--- src/rtl/axistream_snooper.sv ---
// Passive AXI-Stream tap that copies whole packets into a packet buffer write port.
// Packets that cannot be taken are counted as drops; packets that overflow the buffer are counted as truncated.
module axistream_snooper #(
    parameter int SNOOP_FWD_ADDR_WIDTH = 9,
    parameter int DATA_WIDTH           = 64,
    parameter int CNT_WIDTH            = 16
) (
    input  logic                            clk,
    input  logic                            rst,
    input  logic [DATA_WIDTH-1:0]           tap_tdata,
    input  logic                            tap_tvalid,
    input  logic                            tap_tready,
    input  logic                            tap_tlast,
    input  logic                            ready_for_snooper,
    output logic [SNOOP_FWD_ADDR_WIDTH-1:0] snooper_wr_addr,
    output logic [DATA_WIDTH-1:0]           snooper_wr_data,
    output logic                            snooper_wr_en,
    output logic                            snooper_done,
    output logic [CNT_WIDTH-1:0]            drop_count,
    output logic [CNT_WIDTH-1:0]            trunc_count
);

    localparam int AW = SNOOP_FWD_ADDR_WIDTH;

    typedef enum logic [1:0] {IDLE, CAPTURE, DROP, DONE} state_t;

    state_t                state, state_nxt;
    logic [AW-1:0]         wr_ptr, wr_ptr_nxt;
    logic                  full, full_nxt;
    logic                  trunc, trunc_nxt;
    logic [AW-1:0]         addr_nxt;
    logic [DATA_WIDTH-1:0] data_nxt;
    logic                  we_nxt, done_nxt;
    logic                  drop_inc, trunc_inc;
    logic                  beat;

    assign beat = tap_tvalid & tap_tready;

    always_comb begin
        state_nxt  = state;
        wr_ptr_nxt = wr_ptr;
        full_nxt   = full;
        trunc_nxt  = trunc;
        addr_nxt   = snooper_wr_addr;
        data_nxt   = snooper_wr_data;
        we_nxt     = 1'b0;
        done_nxt   = 1'b0;
        drop_inc   = 1'b0;
        trunc_inc  = 1'b0;
        case (state)
            IDLE: begin
                if (beat) begin
                    if (ready_for_snooper) begin
                        we_nxt     = 1'b1;
                        addr_nxt   = '0;
                        data_nxt   = tap_tdata;
                        wr_ptr_nxt = AW'(1);
                        full_nxt   = 1'b0;
                        trunc_nxt  = 1'b0;
                        state_nxt  = tap_tlast ? DONE : CAPTURE;
                    end else begin
                        drop_inc  = 1'b1;
                        state_nxt = tap_tlast ? IDLE : DROP;
                    end
                end
            end
            CAPTURE: begin
                if (beat) begin
                    // full latches once the top word is written; later beats only mark truncation
                    if (!full) begin
                        we_nxt     = 1'b1;
                        addr_nxt   = wr_ptr;
                        data_nxt   = tap_tdata;
                        wr_ptr_nxt = wr_ptr + AW'(1);
                        full_nxt   = &wr_ptr;
                    end else begin
                        trunc_nxt = 1'b1;
                    end
                    if (tap_tlast) state_nxt = DONE;
                end
            end
            DROP: begin
                if (beat && tap_tlast) state_nxt = IDLE;
            end
            DONE: begin
                done_nxt  = 1'b1;
                trunc_inc = trunc;
                state_nxt = IDLE;
                // a first beat landing here cannot be captured in time
                if (beat) begin
                    drop_inc  = 1'b1;
                    state_nxt = tap_tlast ? IDLE : DROP;
                end
            end
            default: state_nxt = IDLE;
        endcase
    end

    always_ff @(posedge clk or negedge rst) begin
        if (!rst) begin
            state           <= IDLE;
            wr_ptr          <= '0;
            full            <= 1'b0;
            trunc           <= 1'b0;
            snooper_wr_addr <= '0;
            snooper_wr_data <= '0;
            snooper_wr_en   <= 1'b0;
            snooper_done    <= 1'b0;
            drop_count      <= '0;
            trunc_count     <= '0;
        end else begin
            state           <= state_nxt;
            wr_ptr          <= wr_ptr_nxt;
            full            <= full_nxt;
            trunc           <= trunc_nxt;
            snooper_wr_addr <= addr_nxt;
            snooper_wr_data <= data_nxt;
            snooper_wr_en   <= we_nxt;
            snooper_done    <= done_nxt;
            if (drop_inc && !(&drop_count))   drop_count  <= drop_count + 1'b1;
            if (trunc_inc && !(&trunc_count)) trunc_count <= trunc_count + 1'b1;
        end
    end

endmodule
--- config.mk ---
export PLATFORM = asap7
export DESIGN_NAME = axistream_snooper
export DESIGN_NICKNAME = d
export VERILOG_FILES = /design/src/rtl/axistream_snooper.sv
export SDC_FILE = /design/constraint.sdc
export NUM_CORES = 1
export LEC_CHECK = 0
export BUFFER_PORTS_ARGS = -buffer_cell BUFx4_ASAP7_75t_R
export CORE_AREA = 2.5 2.5 14.9 15.1
export CORNER = WC
export DETAILED_ROUTE_END_ITERATION = 10
export DIE_AREA = 0 0 17.4 17.6
export GPL_ROUTABILITY_DRIVEN = 0
export PLACE_DENSITY_LB_ADDON = 0.12
export SKIP_CTS_REPAIR_TIMING = 1
export SLEW_MARGIN = 20
export SYNTH_ARGS = -nofsm -noshare
export SYNTH_HDL_FRONTEND = slang
export SYNTH_SLANG_ARGS = --single-unit
--- constraint.sdc ---
# times in ps, capacitances in fF
create_clock -name clk -period 500 [get_ports clk]
set_clock_uncertainty 5 [all_clocks]
set_input_delay 50 -clock clk [delete_from_list [all_inputs] [get_ports clk]]
set_output_delay 50 -clock clk [all_outputs]
set_load 1 [all_outputs]
### Word-level counts from Yosys, hierarchy flattened

Cells that the tools add are included.

| storage, ports and cells | value |
|---|---|
| output and inout port bits | 107 |
| input bits | 70 |
| register bits after elaboration | 120 |
| word-level logic and storage cells | 81 |

| operators by class | value |
|---|---|
| equal/unequal tests | 10 |
| muxes and demuxes | 43 |
| bitwise operators | 1 |
| add/sub/neg operators | 3 |
| reduce and logical (&&, ||, !) cells | 14 |

Operators with widths:

| cell | count |
|---|---|
| $mux 64 | 4 |
| $pmux 64 s2 | 1 |
| $mux 9 | 8 |
| $pmux 9 s2 | 2 |
| $add 16x1->16 const B | 2 |
| $reduce_and 16->1 | 2 |
| $mux 2 | 8 |
| $mux 1 | 15 |
| $ne 2x2->1 const B | 7 |
| $reduce_and 5->1 | 2 |
| $add 9x1->9 const B | 1 |
| $reduce_and 9->1 | 1 |
| $pmux 1 s2 | 4 |
| $pmux 2 s4 | 1 |
| $reduce_and 4->1 | 2 |
| $eq 2x2->1 const B | 2 |
| $logic_and 1x1->1 | 3 |
| $eq 2x1->1 const B | 1 |
| $logic_not 1->1 | 2 |
| $logic_not 2->1 | 1 |
| $reduce_bool 2->1 | 1 |
| $and 1x1->1 | 1 |

### Logic depth before layout (Yosys ltp)

Gate-level depths: netlist of run 1.

| depth | value |
|---|---|
| depth after elaboration | 4 |
| mapped depth | 7 |
| mapped depth without buffers | 6 |

### Worst setup path before layout of run 1

Ideal clock, no wire load.

| path | value |
|---|---|
| kind | flip-flop to flip-flop |
| start | register trunc_count[11] |
| end | register trunc_count[10] |
| arrival | 403.5 ps |
| clock period less this slack | 446.1 ps |
| path buffers | 0 |
| cell stages (with the launch flop) | 6 |
| slack | 53.9 ps |
| data required time | 457.5 ps |
| setup time | 37.5 ps |
| path through | DFFASRHQNx1 -> OR5x2 -> OR4x2 -> NAND2x2 -> OR3x1 -> XNOR2x1 |

| between the ends | value |
|---|---|
| cells in the longest elaborated chain, start to end | 3 |

Ends and longest elaborated chain:

| item | line | text |
|---|---|---|
| start, declared | 20 | `output logic [CNT_WIDTH-1:0] trunc_count` |
| start signal, assigned | 121 | `if (trunc_inc && !(&trunc_count)) trunc_count <= trunc_count + 1'b1;` |
| $reduce_and 16->1 | 121 |  |
| $logic_not 1->1 | 121 |  |
| $logic_and 1x1->1 | 121 |  |

No other way between the ends.
A chain may end at the register's enable or synchronous reset.

### Final worst setup path of run 1

| path | value |
|---|---|
| start | register state[0] |
| end | register wr_ptr[8] |

| between the ends | value |
|---|---|
| cells in the longest elaborated chain, start to end | 3 |
| elaborated cells on any way between the ends | 9 |
| classes of those cells | 5 x eq/ne; 1 x mux; 3 x reduce/logical |

Ends and longest elaborated chain:

| item | line | text |
|---|---|---|
| start, declared | 27 | `state_t state, state_nxt;` |
| start signal, assigned | 112 | `state <= state_nxt;` |
| $eq 2x1->1 or $logic_not 2->1 (tied branches) | 50 | `case (state)` |
| $ne 2x2->1 (no line) or $reduce_bool 2->1 (tied branches) | - |  |
| $reduce_and 5->1 (no line) | - |  |
| end signal, assigned | 113 | `wr_ptr <= wr_ptr_nxt;` |
| end, declared | 28 | `logic [AW-1:0] wr_ptr, wr_ptr_nxt;` |

Several ways; a longest one is shown, not always the timed one.

==> reports/results.md, run 1 <==
| Metric | Reported |
| --- | --- |
| Outcome | completed |
| CP Max Fanout | 69 |
| Instance count of the mapped netlist | 556 |
| Fraction of synthesized cell area taken by the top area cell type | 55.94% |
| Net load switching power | 0.3019 mW |
| Residual overflow from global routing | 0 |
| Worst hold slack across all endpoints | 5.775 ps |
| Sequential fraction of the synthesis area | 55.94% |
| Insertion delay to the later sink of the worst-skew pair | 121 ps |
| Rel. slew slack | 40.66% |
| Core Util, Final | 78.81% |
| Relative area change from synthesis to final layout | 44.99% |
| Most frequent cells in the layout | BUFx4_ASAP7_75t_R (176), INVx1_ASAP7_75t_R (123), DFFASRHQNx1_ASAP7_75t_R (120), TIEHIx1_ASAP7_75t_R (120), BUFx2_ASAP7_75t_R (85) |
| Net count, final | 1002 |
| Power density normalized to cell area | 8543 nW/um2 |
| Worst Setup Path Type | flop to flop |
| Final min period | 499.2 ps |
| First-pass iteration count of the detailed router | 4 |
| Part of the power in the clock network | 26.9% |
| Unique masters post-synth | 29 |
| Start of the worst register-to-register path | state[0]$_DFFE_PN0P_ |
| Total negative slack for setup checks | 0 ps |
| CP Launch Point | state[0]$_DFFE_PN0P_ |
| Post-detailed-placement half-perimeter wirelength | 1541 um |
| Die outline area | 306.2 um2 |
| Via count of the first global-routing pass | 5809 |
| Clock Path Buffers | 2 |
| Cts bufs inserted | 17 |
| Maximum number of pins on one net before global-route repair | 76 |
| Total of endpoints with negative setup slack in the final report | 0 |
| Leading area contributor after synthesis | DFFASRHQNx1_ASAP7_75t_R |
| Fraction of final layout cells with drive strength greater than 1 | 36.83% |
| Depth of the worst register-to-register path | 6 |
| CP required | 583 ps |
| Most area-consuming cells after synthesis | DFFASRHQNx1_ASAP7_75t_R (56%), AO21x1_ASAP7_75t_R (8.3%), AND3x1_ASAP7_75t_R (7.7%), INVx1_ASAP7_75t_R (6.6%), XNOR2x2_ASAP7_75t_R (3.9%) |
| Antenna diode count | 0 |
| Routed length on M4 | 323 um |
| Last element of the critical path | wr_ptr[8]$_DFFE_PN0P_ |
| Number of endpoints with negative hold slack in the final report | 0 |
| End of the worst register-to-register path | wr_ptr[8]$_DFFE_PN0P_ |
| Clock input transition at the sequential cells of the worst setup and hold paths | 20 ps |
| Max-cap viol count | 0 |
| Mean routed wirelength per cell | 2.094 um |
| Wire length of the first global-routing pass | 3153 um |
| Share of the cycle needed by the critical path after routing | 99.85% |
| Overall track demand over capacity in global routing | 8.183% |
| Root buffer selected by CTS | BUFx4_ASAP7_75t_R |
| Path type of the worst min-delay path | input port to async pin |
| Remaining antenna violation count | 0 |
| Port Buf Inserts | 176 |
| Die width | 17.40 um |
| Overall routed net length | 2167 um |
| Number of placed I/O pins | 177 |
| Worst Path Arrival | 582 ps |
| Leading cell type in the layout, fill and taps excluded | BUFx4_ASAP7_75t_R |
| Syn Area/Cell | 0.1462 um2 |
| Total vias in the final route | 6557 |
| Internal power | 0.7039 mW |
| Switch share | 29.98% |
| Initial core utilization | 54.36% |
| Number of register bits inferred by synthesis | 120 |
| Fmax | 2003 MHz |
| Proportion of power drawn by flip-flops and latches | 33.5% |
| Number of DRC violations after detailed routing | 0 |
| Placement-stage cell area | 106.7 um2 |
| Worst path setup slack after routing | 0.7521 ps |
| Post-placement setup slack | 33.22 ps |
| Routed length on M3 | 1035 um |
| Fraction of power consumed by combinational cells | 39.6% |
| Static leakage | 1329 nW |
| Combined area of all synthesized cells | 81.31 um2 |
| Max-slew violation total from the final report | 0 |
| Number of clock sinks | 120 |
| Wire length on M2 | 675 um |
| Worst supply voltage drop on vdd | 3.275 mV |
| H-tree level count | 4 |
| Ratio of routed vias to standard cells | 6.335 |
| Warning count from the yosys run | 1 |
| Startpoint kind of the worst setup timing path | flop |
| Worst R2R Setup Slack | 0.8 ps |
| Placeable core area | 149.6 um2 |
| Kind of end point of the critical path | flop |
| Worst Max-Slew Pin Slew | 189.9 ps |
| Die H | 17.60 um |
| TritonCTS clock tree | done |
| Final standard cell area without fillers | 117.9 um2 |
| Std cell rows | 45 |
| Number of violations reported at the end of detailed-routing iteration 0 | 209 |
## synthesized netlist by cell type (all sizes together)
cell and number:
AND2 11, AND3 72, AND4 9, AND5 1
AO21 77, AO221 1, AOI21 6, AOI211 1
BUF 27, DFFASRHQN 120, INV 123, NAND2 6
NOR2 8, NOR3 3, OA21 8, OA211 1
OA22 1, OAI21 10, OR2 5, OR3 22
OR4 16, OR5 2, TIEHI 1, XNOR2 25
## worst max-delay path: stages (launching register included)
cell	delay (ps)
DFFASRHQNx1_ASAP7_75t_R	115
INVx1_ASAP7_75t_R	36
AO21x2_ASAP7_75t_R	42
BUFx5_ASAP7_75t_R	78
AND3x1_ASAP7_75t_R	79
AND4x1_ASAP7_75t_R	51
AO21x1_ASAP7_75t_R	25
## sequential cells by signal, indices dropped and copies added (netlist names)
| name | cells |
|---|---|
| drop_count | 16 |
| full | 1 |
| snooper_done | 1 |
| snooper_wr_addr | 9 |
| snooper_wr_data | 64 |
| snooper_wr_en | 1 |
| state | 2 |
| trunc | 1 |
| trunc_count | 16 |
| wr_ptr | 9 |
## kinds of logic (layout without fill, tap and decap cells)
logic type | after synthesis | after routing | synth area share (%)
and+or+nand+nor | 155 | 155 | 17.63
buffers and inverters | 150 | 420 | 9.055
AOI/OAI and AO/OA | 105 | 105 | 12.30
xor gates and xnor gates | 25 | 25 | 5.021
DFF | 120 | 120 | 55.94
other | 1 | 120 | 0.05379
## worst min-delay path by stage
stage                                   start                               to  slack (ps)  cells after the start
6_report                                  rst   snooper_wr_data[8]$_DFFE_PN0P_           6                      4
5_1_grt                         tap_tdata[31]  snooper_wr_data[31]$_DFFE_PN0P_           2                      4
4_1_cts                                   rst       trunc_count[1]$_DFFE_PN0P_         -39                      1
3_5_place_dp   snooper_wr_addr[0]$_DFFE_PN0P_   snooper_wr_addr[0]$_DFFE_PN0P_          78                      1
3_3_place_gp   snooper_wr_addr[6]$_DFFE_PN0P_   snooper_wr_addr[6]$_DFFE_PN0P_          77                      1
2_1_floorplan                             rst        drop_count[0]$_DFFE_PN0P_          17                      0
## per-stage QoR
stage | cells | total power [mW]
after global placement | 931 | 0.7243
after detailed placement | 931 | 0.7299
after floorplan | 675 | 0.5559
final | 1035 | 1.007
after CTS | 963 | 1.003
after global routing | 1035 | 1.042
## power groups by stage
stage,logic (mW),clock network (mW),registers [mW]
detailed placement,0.389,0,0.341
global route,0.419,0.282,0.341
floorplan,0.217,0,0.339
CTS,0.392,0.274,0.337
finish,0.399,0.271,0.337
global placement,0.385,0,0.340
## metal layers
| layer | vias up | track usage (%) | share of wire (%) |
|---|---|---|---|
| M4 | 113 | 4.891 | 15 |
| M5 | 0 | 3.189 | 6.1 |
| M3 | 498 | 15.55 | 48 |
| M7 | - | 0 | 0 |
| M2 | 3528 | 16.66 | 31 |
| M1 | 2418 | - | - |
| M6 | 0 | 0 | 0 |
## area by class of cell
| type | count | area, um2 |
|---|---|---|
| clock buffers | 30 | 5.745 |
| clock inverters | 2 | 0.1458 |
| fillers | 678 | 31.70 |
| inverters | 123 | 5.380 |
| multi-input cells | 285 | 28.43 |
| flip-flops and latches | 120 | 45.49 |
| well taps | 90 | 2.624 |
| tie cells | 120 | 5.249 |
| repair buffers | 265 | 24.83 |
(Power assumes the default switching activity.)
==> run 2: changes to the inputs <==
- ABC_AREA: default -> 1
- CORE_AREA: 2.5 2.5 14.9 15.1 -> 2.5 2.5 16.5 16.7
- DIE_AREA: 0 0 17.4 17.6 -> 0 0 19 19.2
- PLACE_DENSITY: default -> 0.75
- PLACE_DENSITY_LB_ADDON: 0.12 -> default
==> run 2 against run 1 <==
Routed wire length is 2.5% higher. Sequential share of layout area shrank 4.6 points. Non-clock buffer count up 62. Sequential power up 13%. Critical path depth is 1 higher. Fmax increased by 7.7%. Sequential cell count stayed put. Critical path type unchanged. Critical endpoint is now drop_count[10]$_DFFE_PN0P_.
==> reports/results.md, run 2 <==
| Metric | Reported | vs previous |
| --- | --- | --- |
| Area share of and/or/nand/nor cells after synthesis | 22.85% | was 17.63% |
| Post-synth top cells | NOR2x1_ASAP7_75t_R (133), INVx1_ASAP7_75t_R (127), DFFASRHQNx1_ASAP7_75t_R (120) | was INVx1_ASAP7_75t_R (123), DFFASRHQNx1_ASAP7_75t_R (120), AO21x1_ASAP7_75t_R (77) |
| Via count of the first global-routing pass | 5875 | was 5809 |
| Most frequent cells in the layout | BUFx4_ASAP7_75t_R (176), BUFx2_ASAP7_75t_R (142), NOR2x1_ASAP7_75t_R (133), INVx1_ASAP7_75t_R (127) | was BUFx4_ASAP7_75t_R (176), INVx1_ASAP7_75t_R (123), DFFASRHQNx1_ASAP7_75t_R (120), TIEHIx1_ASAP7_75t_R (120), BUFx2_ASAP7_75t_R (85) |
| Syn Area/Cell | 0.1416 um2 | was 0.1462 um2 |
| Multi-input logic area | 39.93 um2 | was 28.43 um2 |
| Die width | 19 um | was 17.40 um |
| Fraction of final layout cells with drive strength greater than 1 | 43.44% | was 36.83% |
| Most area-consuming cells after synthesis | DFFASRHQNx1_ASAP7_75t_R (48%), NOR2x1_ASAP7_75t_R (12%), AO21x2_ASAP7_75t_R (7.6%), NAND2x1_ASAP7_75t_R (6.4%), INVx1_ASAP7_75t_R (5.8%) | was DFFASRHQNx1_ASAP7_75t_R (56%), AO21x1_ASAP7_75t_R (8.3%), AND3x1_ASAP7_75t_R (7.7%), INVx1_ASAP7_75t_R (6.6%), XNOR2x2_ASAP7_75t_R (3.9%) |
| Switch share | 32.64% | was 29.98% |
| Internal power | 0.7084 mW | was 0.7039 mW |
| Root buffer selected by CTS | BUFx4_ASAP7_75t_R | unchanged |
| Combined area of all synthesized cells | 95.57 um2 | was 81.31 um2 |
| Net load switching power | 0.3440 mW | was 0.3019 mW |
| Residual overflow from global routing | 0 | unchanged |
| TritonCTS clock tree | done | unchanged |
| Startpoint kind of the worst setup timing path | flop | unchanged |
| Most numerous cell in the Yosys netlist | NOR2x1_ASAP7_75t_R | was INVx1_ASAP7_75t_R |
| Fraction of power consumed by combinational cells | 42.0% | was 39.6% |
| Number of register bits inferred by synthesis | 120 | unchanged |
| Routed length on M4 | 246 um | was 323 um |
| Reg with most FFs | snooper_wr_data | unchanged |
| Final min period | 463.5 ps | was 499.2 ps |
| Sequential fraction of the synthesis area | 47.60% | was 55.94% |
| Part of the power in the clock network | 21.8% | was 26.9% |
| Routed length on M3 | 1004 um | was 1035 um |
| Path type of the worst min-delay path | input port to flop | was input port to async pin |
| Clock Path Buffers | 2 | unchanged |
| Leading area contributor after synthesis | DFFASRHQNx1_ASAP7_75t_R | unchanged |
| M3 track utilization from global routing | 11.90% | was 15.55% |
| Warning count from the yosys run | 1 | unchanged |
| Worst Max-Slew Pin Slew | 173.4 ps | was 189.9 ps |
| Insertion delay to the later sink of the worst-skew pair | 123 ps | was 121 ps |
| Compound-Gate Fraction of Synth Area | 14.90% | was 12.30% |
| RSZ-0062 raised after global routing | false |  |
| Worst Path Arrival | 547 ps | was 582 ps |
| Post-synthesis share of cell area spent on full adders, half adders and majority gates | 0% | unchanged |
| Number of endpoints with negative hold slack in the final report | 0 | unchanged |
| Clock input transition at the sequential cells of the worst setup and hold paths | 22 ps | was 20 ps |
| Max-cap viol count | 0 | unchanged |
| First-pass iteration count of the detailed router | 3 | was 4 |
| Total vias in the final route | 6975 | was 6557 |
| Worst supply voltage drop on vdd | 2.685 mV | was 3.275 mV |
| Kind of end point of the critical path | flop | unchanged |
| Max-slew violation total from the final report | 0 | unchanged |
| Number of clock sinks | 120 | unchanged |
| Total negative slack for setup checks | 0 ps | unchanged |
| Outcome | completed | unchanged |
| Total of endpoints with negative setup slack in the final report | 0 | unchanged |
| Placeable core area | 191.8 um2 | was 149.6 um2 |
| Unique masters post-synth | 28 | was 29 |
| Die outline area | 364.8 um2 | was 306.2 um2 |
| Top FF cell, synth | DFFASRHQNx1_ASAP7_75t_R | unchanged |
| Cts bufs inserted | 17 | unchanged |
| Largest registers ranked by flip-flop count | snooper_wr_data: 64 flops, drop_count: 16 flops, trunc_count: 16 flops | unchanged |
| Static leakage | 1504 nW | was 1329 nW |
| Post-synthesis share of cell area spent on xor and xnor gates | 4.027% | was 5.021% |
| Remaining antenna violation count | 0 | unchanged |
| Ratio of routed vias to standard cells | 5.671 | was 6.335 |
| Number of placed I/O pins | 177 | unchanged |
| Std cell rows | 51 | was 45 |
| GR M4 Demand/Resource | 3.835% | was 4.891% |
| Overall track demand over capacity in global routing | 6.767% | was 8.183% |
| Proportion of power drawn by flip-flops and latches | 36.2% | was 33.5% |
| Power density normalized to cell area | 7870 nW/um2 | was 8543 nW/um2 |
| Port Buf Inserts | 176 | unchanged |
| Antenna diode count | 0 | unchanged |
| Post-detailed-placement half-perimeter wirelength | 1637 um | was 1541 um |
| Fmax | 2158 MHz | was 2003 MHz |
| CP required | 583 ps | about the same |
| Fraction of synthesized cell area taken by the top area cell type | 47.60% | was 55.94% |
| H-tree level count | 4 | unchanged |
| Die H | 19.20 um | was 17.60 um |
| Placement-stage cell area | 119.0 um2 | was 106.7 um2 |
| Leading cell type in the layout, fill and taps excluded | BUFx4_ASAP7_75t_R | unchanged |
| Combinational family with the most area after synthesis | simple AND/OR/NAND/NOR gates | unchanged |
| CP Max Fanout | 10 | was 69 |
| Net count, final | 1185 | was 1002 |
| Share of synthesized flip-flops with an asynchronous set or reset | 100.0% | unchanged |
| Share of the cycle needed by the critical path after routing | 92.69% | was 99.85% |
| Rel. slew slack | 45.81% | was 40.66% |
| Number of fill cells in the layout | 993 | was 678 |
| Routing layer with the top usage in global route | M2 | unchanged |
| Number of DRC violations after detailed routing | 0 | unchanged |
| Number of violations reported at the end of detailed-routing iteration 0 | 149 | was 209 |
| Maximum number of pins on one net before global-route repair | 69 | was 76 |
| Overall routed net length | 2222 um | was 2167 um |
| Final standard cell area without fillers | 133.9 um2 | was 117.9 um2 |
| M2 Usage GRT | 14.86% | was 16.66% |
| Wire length on M2 | 823 um | was 675 um |
| Area of all sequential standard cells | 45.49 um2 | unchanged |
| Relative area change from synthesis to final layout | 40.12% | was 44.99% |
| Worst Setup Path Type | flop to flop | unchanged |
| Initial core utilization | 49.82% | was 54.36% |
| Instance count of the mapped netlist | 675 | was 556 |
| Mean routed wirelength per cell | 1.807 um | was 2.094 um |
| Wire length of the first global-routing pass | 3137 um | was 3153 um |
| Flip-flop count of the largest register, all copies and words added | 64 | unchanged |
[run 2: cell types whose count changed in the layout (fill, tap and decap cells not counted), sizes merged, moves of 9 or more]
cell | previous run | this run
NOR2 | 8 | 139
NAND2 | 6 | 78
AND3 | 72 | 3
BUF | 295 | 346
XNOR2 | 25 | 1
XOR2 | 0 | 23
OAI21 | 10 | 32
INV | 125 | 146
OR3 | 22 | 2
OR4 | 16 | 1
AO21 | 77 | 87
AND4 | 9 | 0
[run 2: cell families (layout without fill, tap and decap cells)]
logic type | count (synthesis) | in the layout
xor gates and xnor gates | 24 | 24
and+or+nand+nor | 236 | 236
AOI/OAI and AO/OA | 136 | 136
other | 1 | 120
DFF | 120 | 120
buffers and inverters | 158 | 492
[run 2: critical path, cell delays in order (launching register included)]
cell	delay, ps
DFFASRHQNx1_ASAP7_75t_R	118
NOR2x2_ASAP7_75t_R	46
NAND2x2_ASAP7_75t_R	41
NOR2x2_ASAP7_75t_R	39
NAND2x2_ASAP7_75t_R	34
NAND2x1_ASAP7_75t_R	64
BUFx2_ASAP7_75t_R	60
OAI21x1_ASAP7_75t_R	20
[run 2: metal layers]
metal / vias to the layer above / share of wire, %
M7: - / 0
M6: 0 / 0
M5: 4 / 6.6
M4: 108 / 11
M3: 393 / 45
M2: 3685 / 37
M1: 2785 / -
[run 2: final timing paths]
path                                              endpoint                            from  depth (start not counted)  slack, ps
max reg2reg                     drop_count[10]$_DFFE_PN0P_       drop_count[1]$_DFFE_PN0P_                          7         37
min reg2reg                 snooper_wr_addr[0]$_DFFE_PN0P_  snooper_wr_addr[0]$_DFFE_PN0P_                          1         79
min                                   state[1]$_DFFE_PN0P_                       tap_tlast                          5         15
max                             drop_count[10]$_DFFE_PN0P_       drop_count[1]$_DFFE_PN0P_                          7         37
max in group asynchronous  snooper_wr_data[24]$_DFFE_PN0P_                             rst                          5        392
min in group asynchronous                 full$_DFFE_PN0P_                             rst                          5         23
[run 2: area by class of cell]
| class | count | share of cell area [%] |
|---|---|---|
| tie | 120 | 3.919 |
| tap | 102 | 2.221 |
| clock buffer | 19 | 2.722 |
| sequential | 120 | 33.97 |
| inverter | 133 | 4.431 |
| multi-input combinational | 396 | 29.82 |
| clock inverter | 13 | 0.8819 |
| timing repair buffer | 327 | 22.04 |
[run 2: power by group through the flow]
stage               logic [mW]  registers [mW]  clock network [mW]
floorplan                0.270           0.376                   0
global placement         0.427           0.385                   0
detailed placement       0.430           0.386                   0
CTS                      0.432           0.382               0.233
global route             0.468           0.388               0.241
finish                   0.443           0.382               0.229
[run 2: metrics by stage]
stage / utilization [%] / instances / hold slack [ps] / power (mW) / setup WS [ps]
floorplan: - / 794 / 16.75 / 0.6464 / 104.2
global placement: 62.03 / 1061 / 78.33 / 0.8117 / 46.94
detailed placement: 62.03 / 1061 / 79.11 / 0.8167 / 36.88
CTS: 64.55 / 1093 / -45.14 / 1.048 / 35.23
global route: 69.81 / 1230 / 11.72 / 1.097 / 19.46
finish: 69.81 / 1230 / 15.24 / 1.054 / 36.53
==> run 3: changes to the inputs <==
- CTS_BUF_LIST: default -> BUFx8_ASAP7_75t_R BUFx16f_ASAP7_75t_R
==> run 3 against run 2 <==
Worst setup slack worse by 1.6 ps. Utilization down 1.6 points. Cell area is 2.3% lower. Fmax decreased by 0.33%.
==> reports/results.md, run 3 (same netlist as run 2, synthesis figures left out) <==
| Metric | Reported | vs previous |
| --- | --- | --- |
| TritonCTS clock tree | done | unchanged |
| Final min period | 465.0 ps | was 463.5 ps |
| Final standard cell area without fillers | 130.9 um2 | was 133.9 um2 |
| Power density normalized to cell area | 8558 nW/um2 | was 7870 nW/um2 |
| Clock Path Buffers | 2 | unchanged |
| Most frequent cells in the layout | BUFx4_ASAP7_75t_R (175), NOR2x1_ASAP7_75t_R (133), INVx1_ASAP7_75t_R (128), DFFASRHQNx1_ASAP7_75t_R (120), TIEHIx1_ASAP7_75t_R (120) | was BUFx4_ASAP7_75t_R (176), BUFx2_ASAP7_75t_R (142), NOR2x1_ASAP7_75t_R (133), INVx1_ASAP7_75t_R (127) |
| Rel. slew slack | 36.51% | was 45.81% |
| Path type of the worst min-delay path | input port to flop | unchanged |
| Total of endpoints with negative setup slack in the final report | 0 | unchanged |
| Worst Setup Path Type | flop to flop | unchanged |
| Relative area change from synthesis to final layout | 36.93% | was 40.12% |
| Overall track demand over capacity in global routing | 6.791% | was 6.767% |
| Worst Max-Slew Pin Slew | 203.2 ps | was 173.4 ps |
| First-pass iteration count of the detailed router | 4 | was 3 |
| Via count of the first global-routing pass | 5905 | was 5875 |
| Remaining antenna violation count | 0 | unchanged |
| Total power | 1.120 mW | was 1.054 mW |
| Root buffer selected by CTS | BUFx8_ASAP7_75t_R | was BUFx4_ASAP7_75t_R |
| Net count, final | 1117 | was 1185 |
| Std cell rows | 51 | unchanged |
| Total vias in the final route | 6681 | was 6975 |
| Post-detailed-placement half-perimeter wirelength | 1637 um | unchanged |
| Die outline area | 364.8 um2 | unchanged |
| Die width | 19 um | unchanged |
| Number of violations reported at the end of detailed-routing iteration 0 | 154 | was 149 |
| Internal power | 0.7639 mW | was 0.7084 mW |
| Mean routed wirelength per cell | 1.856 um | was 1.807 um |
| Number of clock sinks | 120 | unchanged |
| Fmax | 2150 MHz | was 2158 MHz |
| Initial core utilization | 49.82% | unchanged |
| Clock input transition at the sequential cells of the worst setup and hold paths | 19 ps | was 22 ps |
| Worst supply voltage drop on vdd | 3.010 mV | was 2.685 mV |
| Area of all sequential standard cells | 45.49 um2 | unchanged |
| Flip-flop count of the largest register, all copies and words added | 64 | unchanged |
| Leading cell type in the layout, fill and taps excluded | BUFx4_ASAP7_75t_R | unchanged |
| Total negative slack for setup checks | 0 ps | unchanged |
| Residual overflow from global routing | 0 | unchanged |
| Die H | 19.20 um | unchanged |
| Largest registers ranked by flip-flop count | snooper_wr_data: 64 flops, drop_count: 16 flops, trunc_count: 16 flops | unchanged |
| Fraction of final layout cells with drive strength greater than 1 | 39.72% | was 43.44% |
| Overall routed net length | 2157 um | was 2222 um |
| Fraction of power consumed by combinational cells | 38.7% | was 42.0% |
| Placement-stage cell area | 119.0 um2 | unchanged |
| Number of placed I/O pins | 177 | unchanged |
| Static leakage | 1486 nW | was 1504 nW |
| Worst Path Arrival | 534 ps | was 547 ps |
| Number of endpoints with negative hold slack in the final report | 0 | unchanged |
| Placeable core area | 191.8 um2 | unchanged |
| Insertion delay to the later sink of the worst-skew pair | 111 ps | was 123 ps |
| Number of DRC violations after detailed routing | 0 | unchanged |
| Proportion of power drawn by flip-flops and latches | 34.1% | was 36.2% |
| CP required | 569 ps | was 583 ps |
| Maximum number of pins on one net before global-route repair | 69 | unchanged |
| Antenna diode count | 0 | unchanged |
| Max-slew violation total from the final report | 0 | unchanged |
| RSZ-0062 raised after global routing | false | unchanged |
| Startpoint kind of the worst setup timing path | flop | unchanged |
| Port Buf Inserts | 176 | unchanged |
| Switch share | 31.66% | was 32.64% |
| Kind of end point of the critical path | flop | unchanged |
| Number of fill cells in the layout | 1004 | was 993 |
| Multi-input logic area | 39.93 um2 | unchanged |
| Max-cap viol count | 0 | unchanged |
| Reg with most FFs | snooper_wr_data | unchanged |
| Outcome | completed | unchanged |
| H-tree level count | 4 | unchanged |
| Ratio of routed vias to standard cells | 5.750 | was 5.671 |
| Wire length of the first global-routing pass | 3160 um | was 3137 um |
| Net load switching power | 0.3546 mW | was 0.3440 mW |
| Share of the cycle needed by the critical path after routing | 93.00% | was 92.69% |
| Worst path setup slack after routing | 34.98 ps | was 36.53 ps |
| Post-placement setup slack | 36.88 ps | unchanged |
| Cts bufs inserted | 17 | unchanged |
| Part of the power in the clock network | 27.1% | was 21.8% |
| CP Max Fanout | 10 | unchanged |
run 3: routing by layer:
layer | vias up | GRT usage, % | wire length (um)
M1 | 2649 | - | -
M2 | 3537 | 14.85 | 800
M3 | 386 | 12.07 | 957
M4 | 109 | 3.549 | 247
M5 | 0 | 3.175 | 151
M6 | 0 | 0 | 0
M7 | - | 0 | 0
run 3: per-stage QoR:
| stage | hold slack [ps] | instances | util (%) |
|---|---|---|---|
| finish | 6.983 | 1162 | 68.22 |
| detailed placement | 79.11 | 1061 | 62.03 |
| floorplan | 16.75 | 794 | - |
| global placement | 78.33 | 1061 | 62.03 |
| CTS | -30.80 | 1093 | 65.47 |
| global route | 3.305 | 1162 | 68.22 |
run 3: critical path, cell delays in order (launching register included):
cell and delay, ps:
DFFASRHQNx1_ASAP7_75t_R 117, NOR2x2_ASAP7_75t_R 46, NAND2x2_ASAP7_75t_R 41, NOR2x2_ASAP7_75t_R 39
NAND2x2_ASAP7_75t_R 34, NAND2x1_ASAP7_75t_R 64, BUFx2_ASAP7_75t_R 60, OAI21x1_ASAP7_75t_R 20
run 3: area by class of cell:
type	count	area share [%]
clock buffers	17	4.055
inverters	133	4.534
repair buffers	259	18.87
tie cells	120	4.011
flip-flops and latches	120	34.76
multi-input cells	396	30.51
clock inverters	15	0.9804
well taps	102	2.273
run 3: power by group through the flow:
stage               registers, mW  clock network [mW]  logic, mW
finish                      0.382               0.304      0.434
global placement            0.385                   0      0.427
floorplan                   0.376                   0      0.270
CTS                         0.383               0.308      0.433
detailed placement          0.386                   0      0.430
global route                0.389               0.316      0.460
run 3: worst paths after layout:
check                                                    start                              end  slack, ps  depth (start not counted)
max in group asynchronous                                  rst           snooper_done$_DFF_PN0_        369                          4
worst max register to register       drop_count[1]$_DFFE_PN0P_       drop_count[10]$_DFFE_PN0P_         35                          7
min in group asynchronous                                  rst   snooper_wr_data[5]$_DFFE_PN0P_         15                          4
worst max-delay path                 drop_count[1]$_DFFE_PN0P_       drop_count[10]$_DFFE_PN0P_         35                          7
worst min-delay path                             tap_tdata[62]  snooper_wr_data[62]$_DFFE_PN0P_          7                          3
worst min register to register  snooper_wr_addr[0]$_DFFE_PN0P_   snooper_wr_addr[0]$_DFFE_PN0P_         79                          1
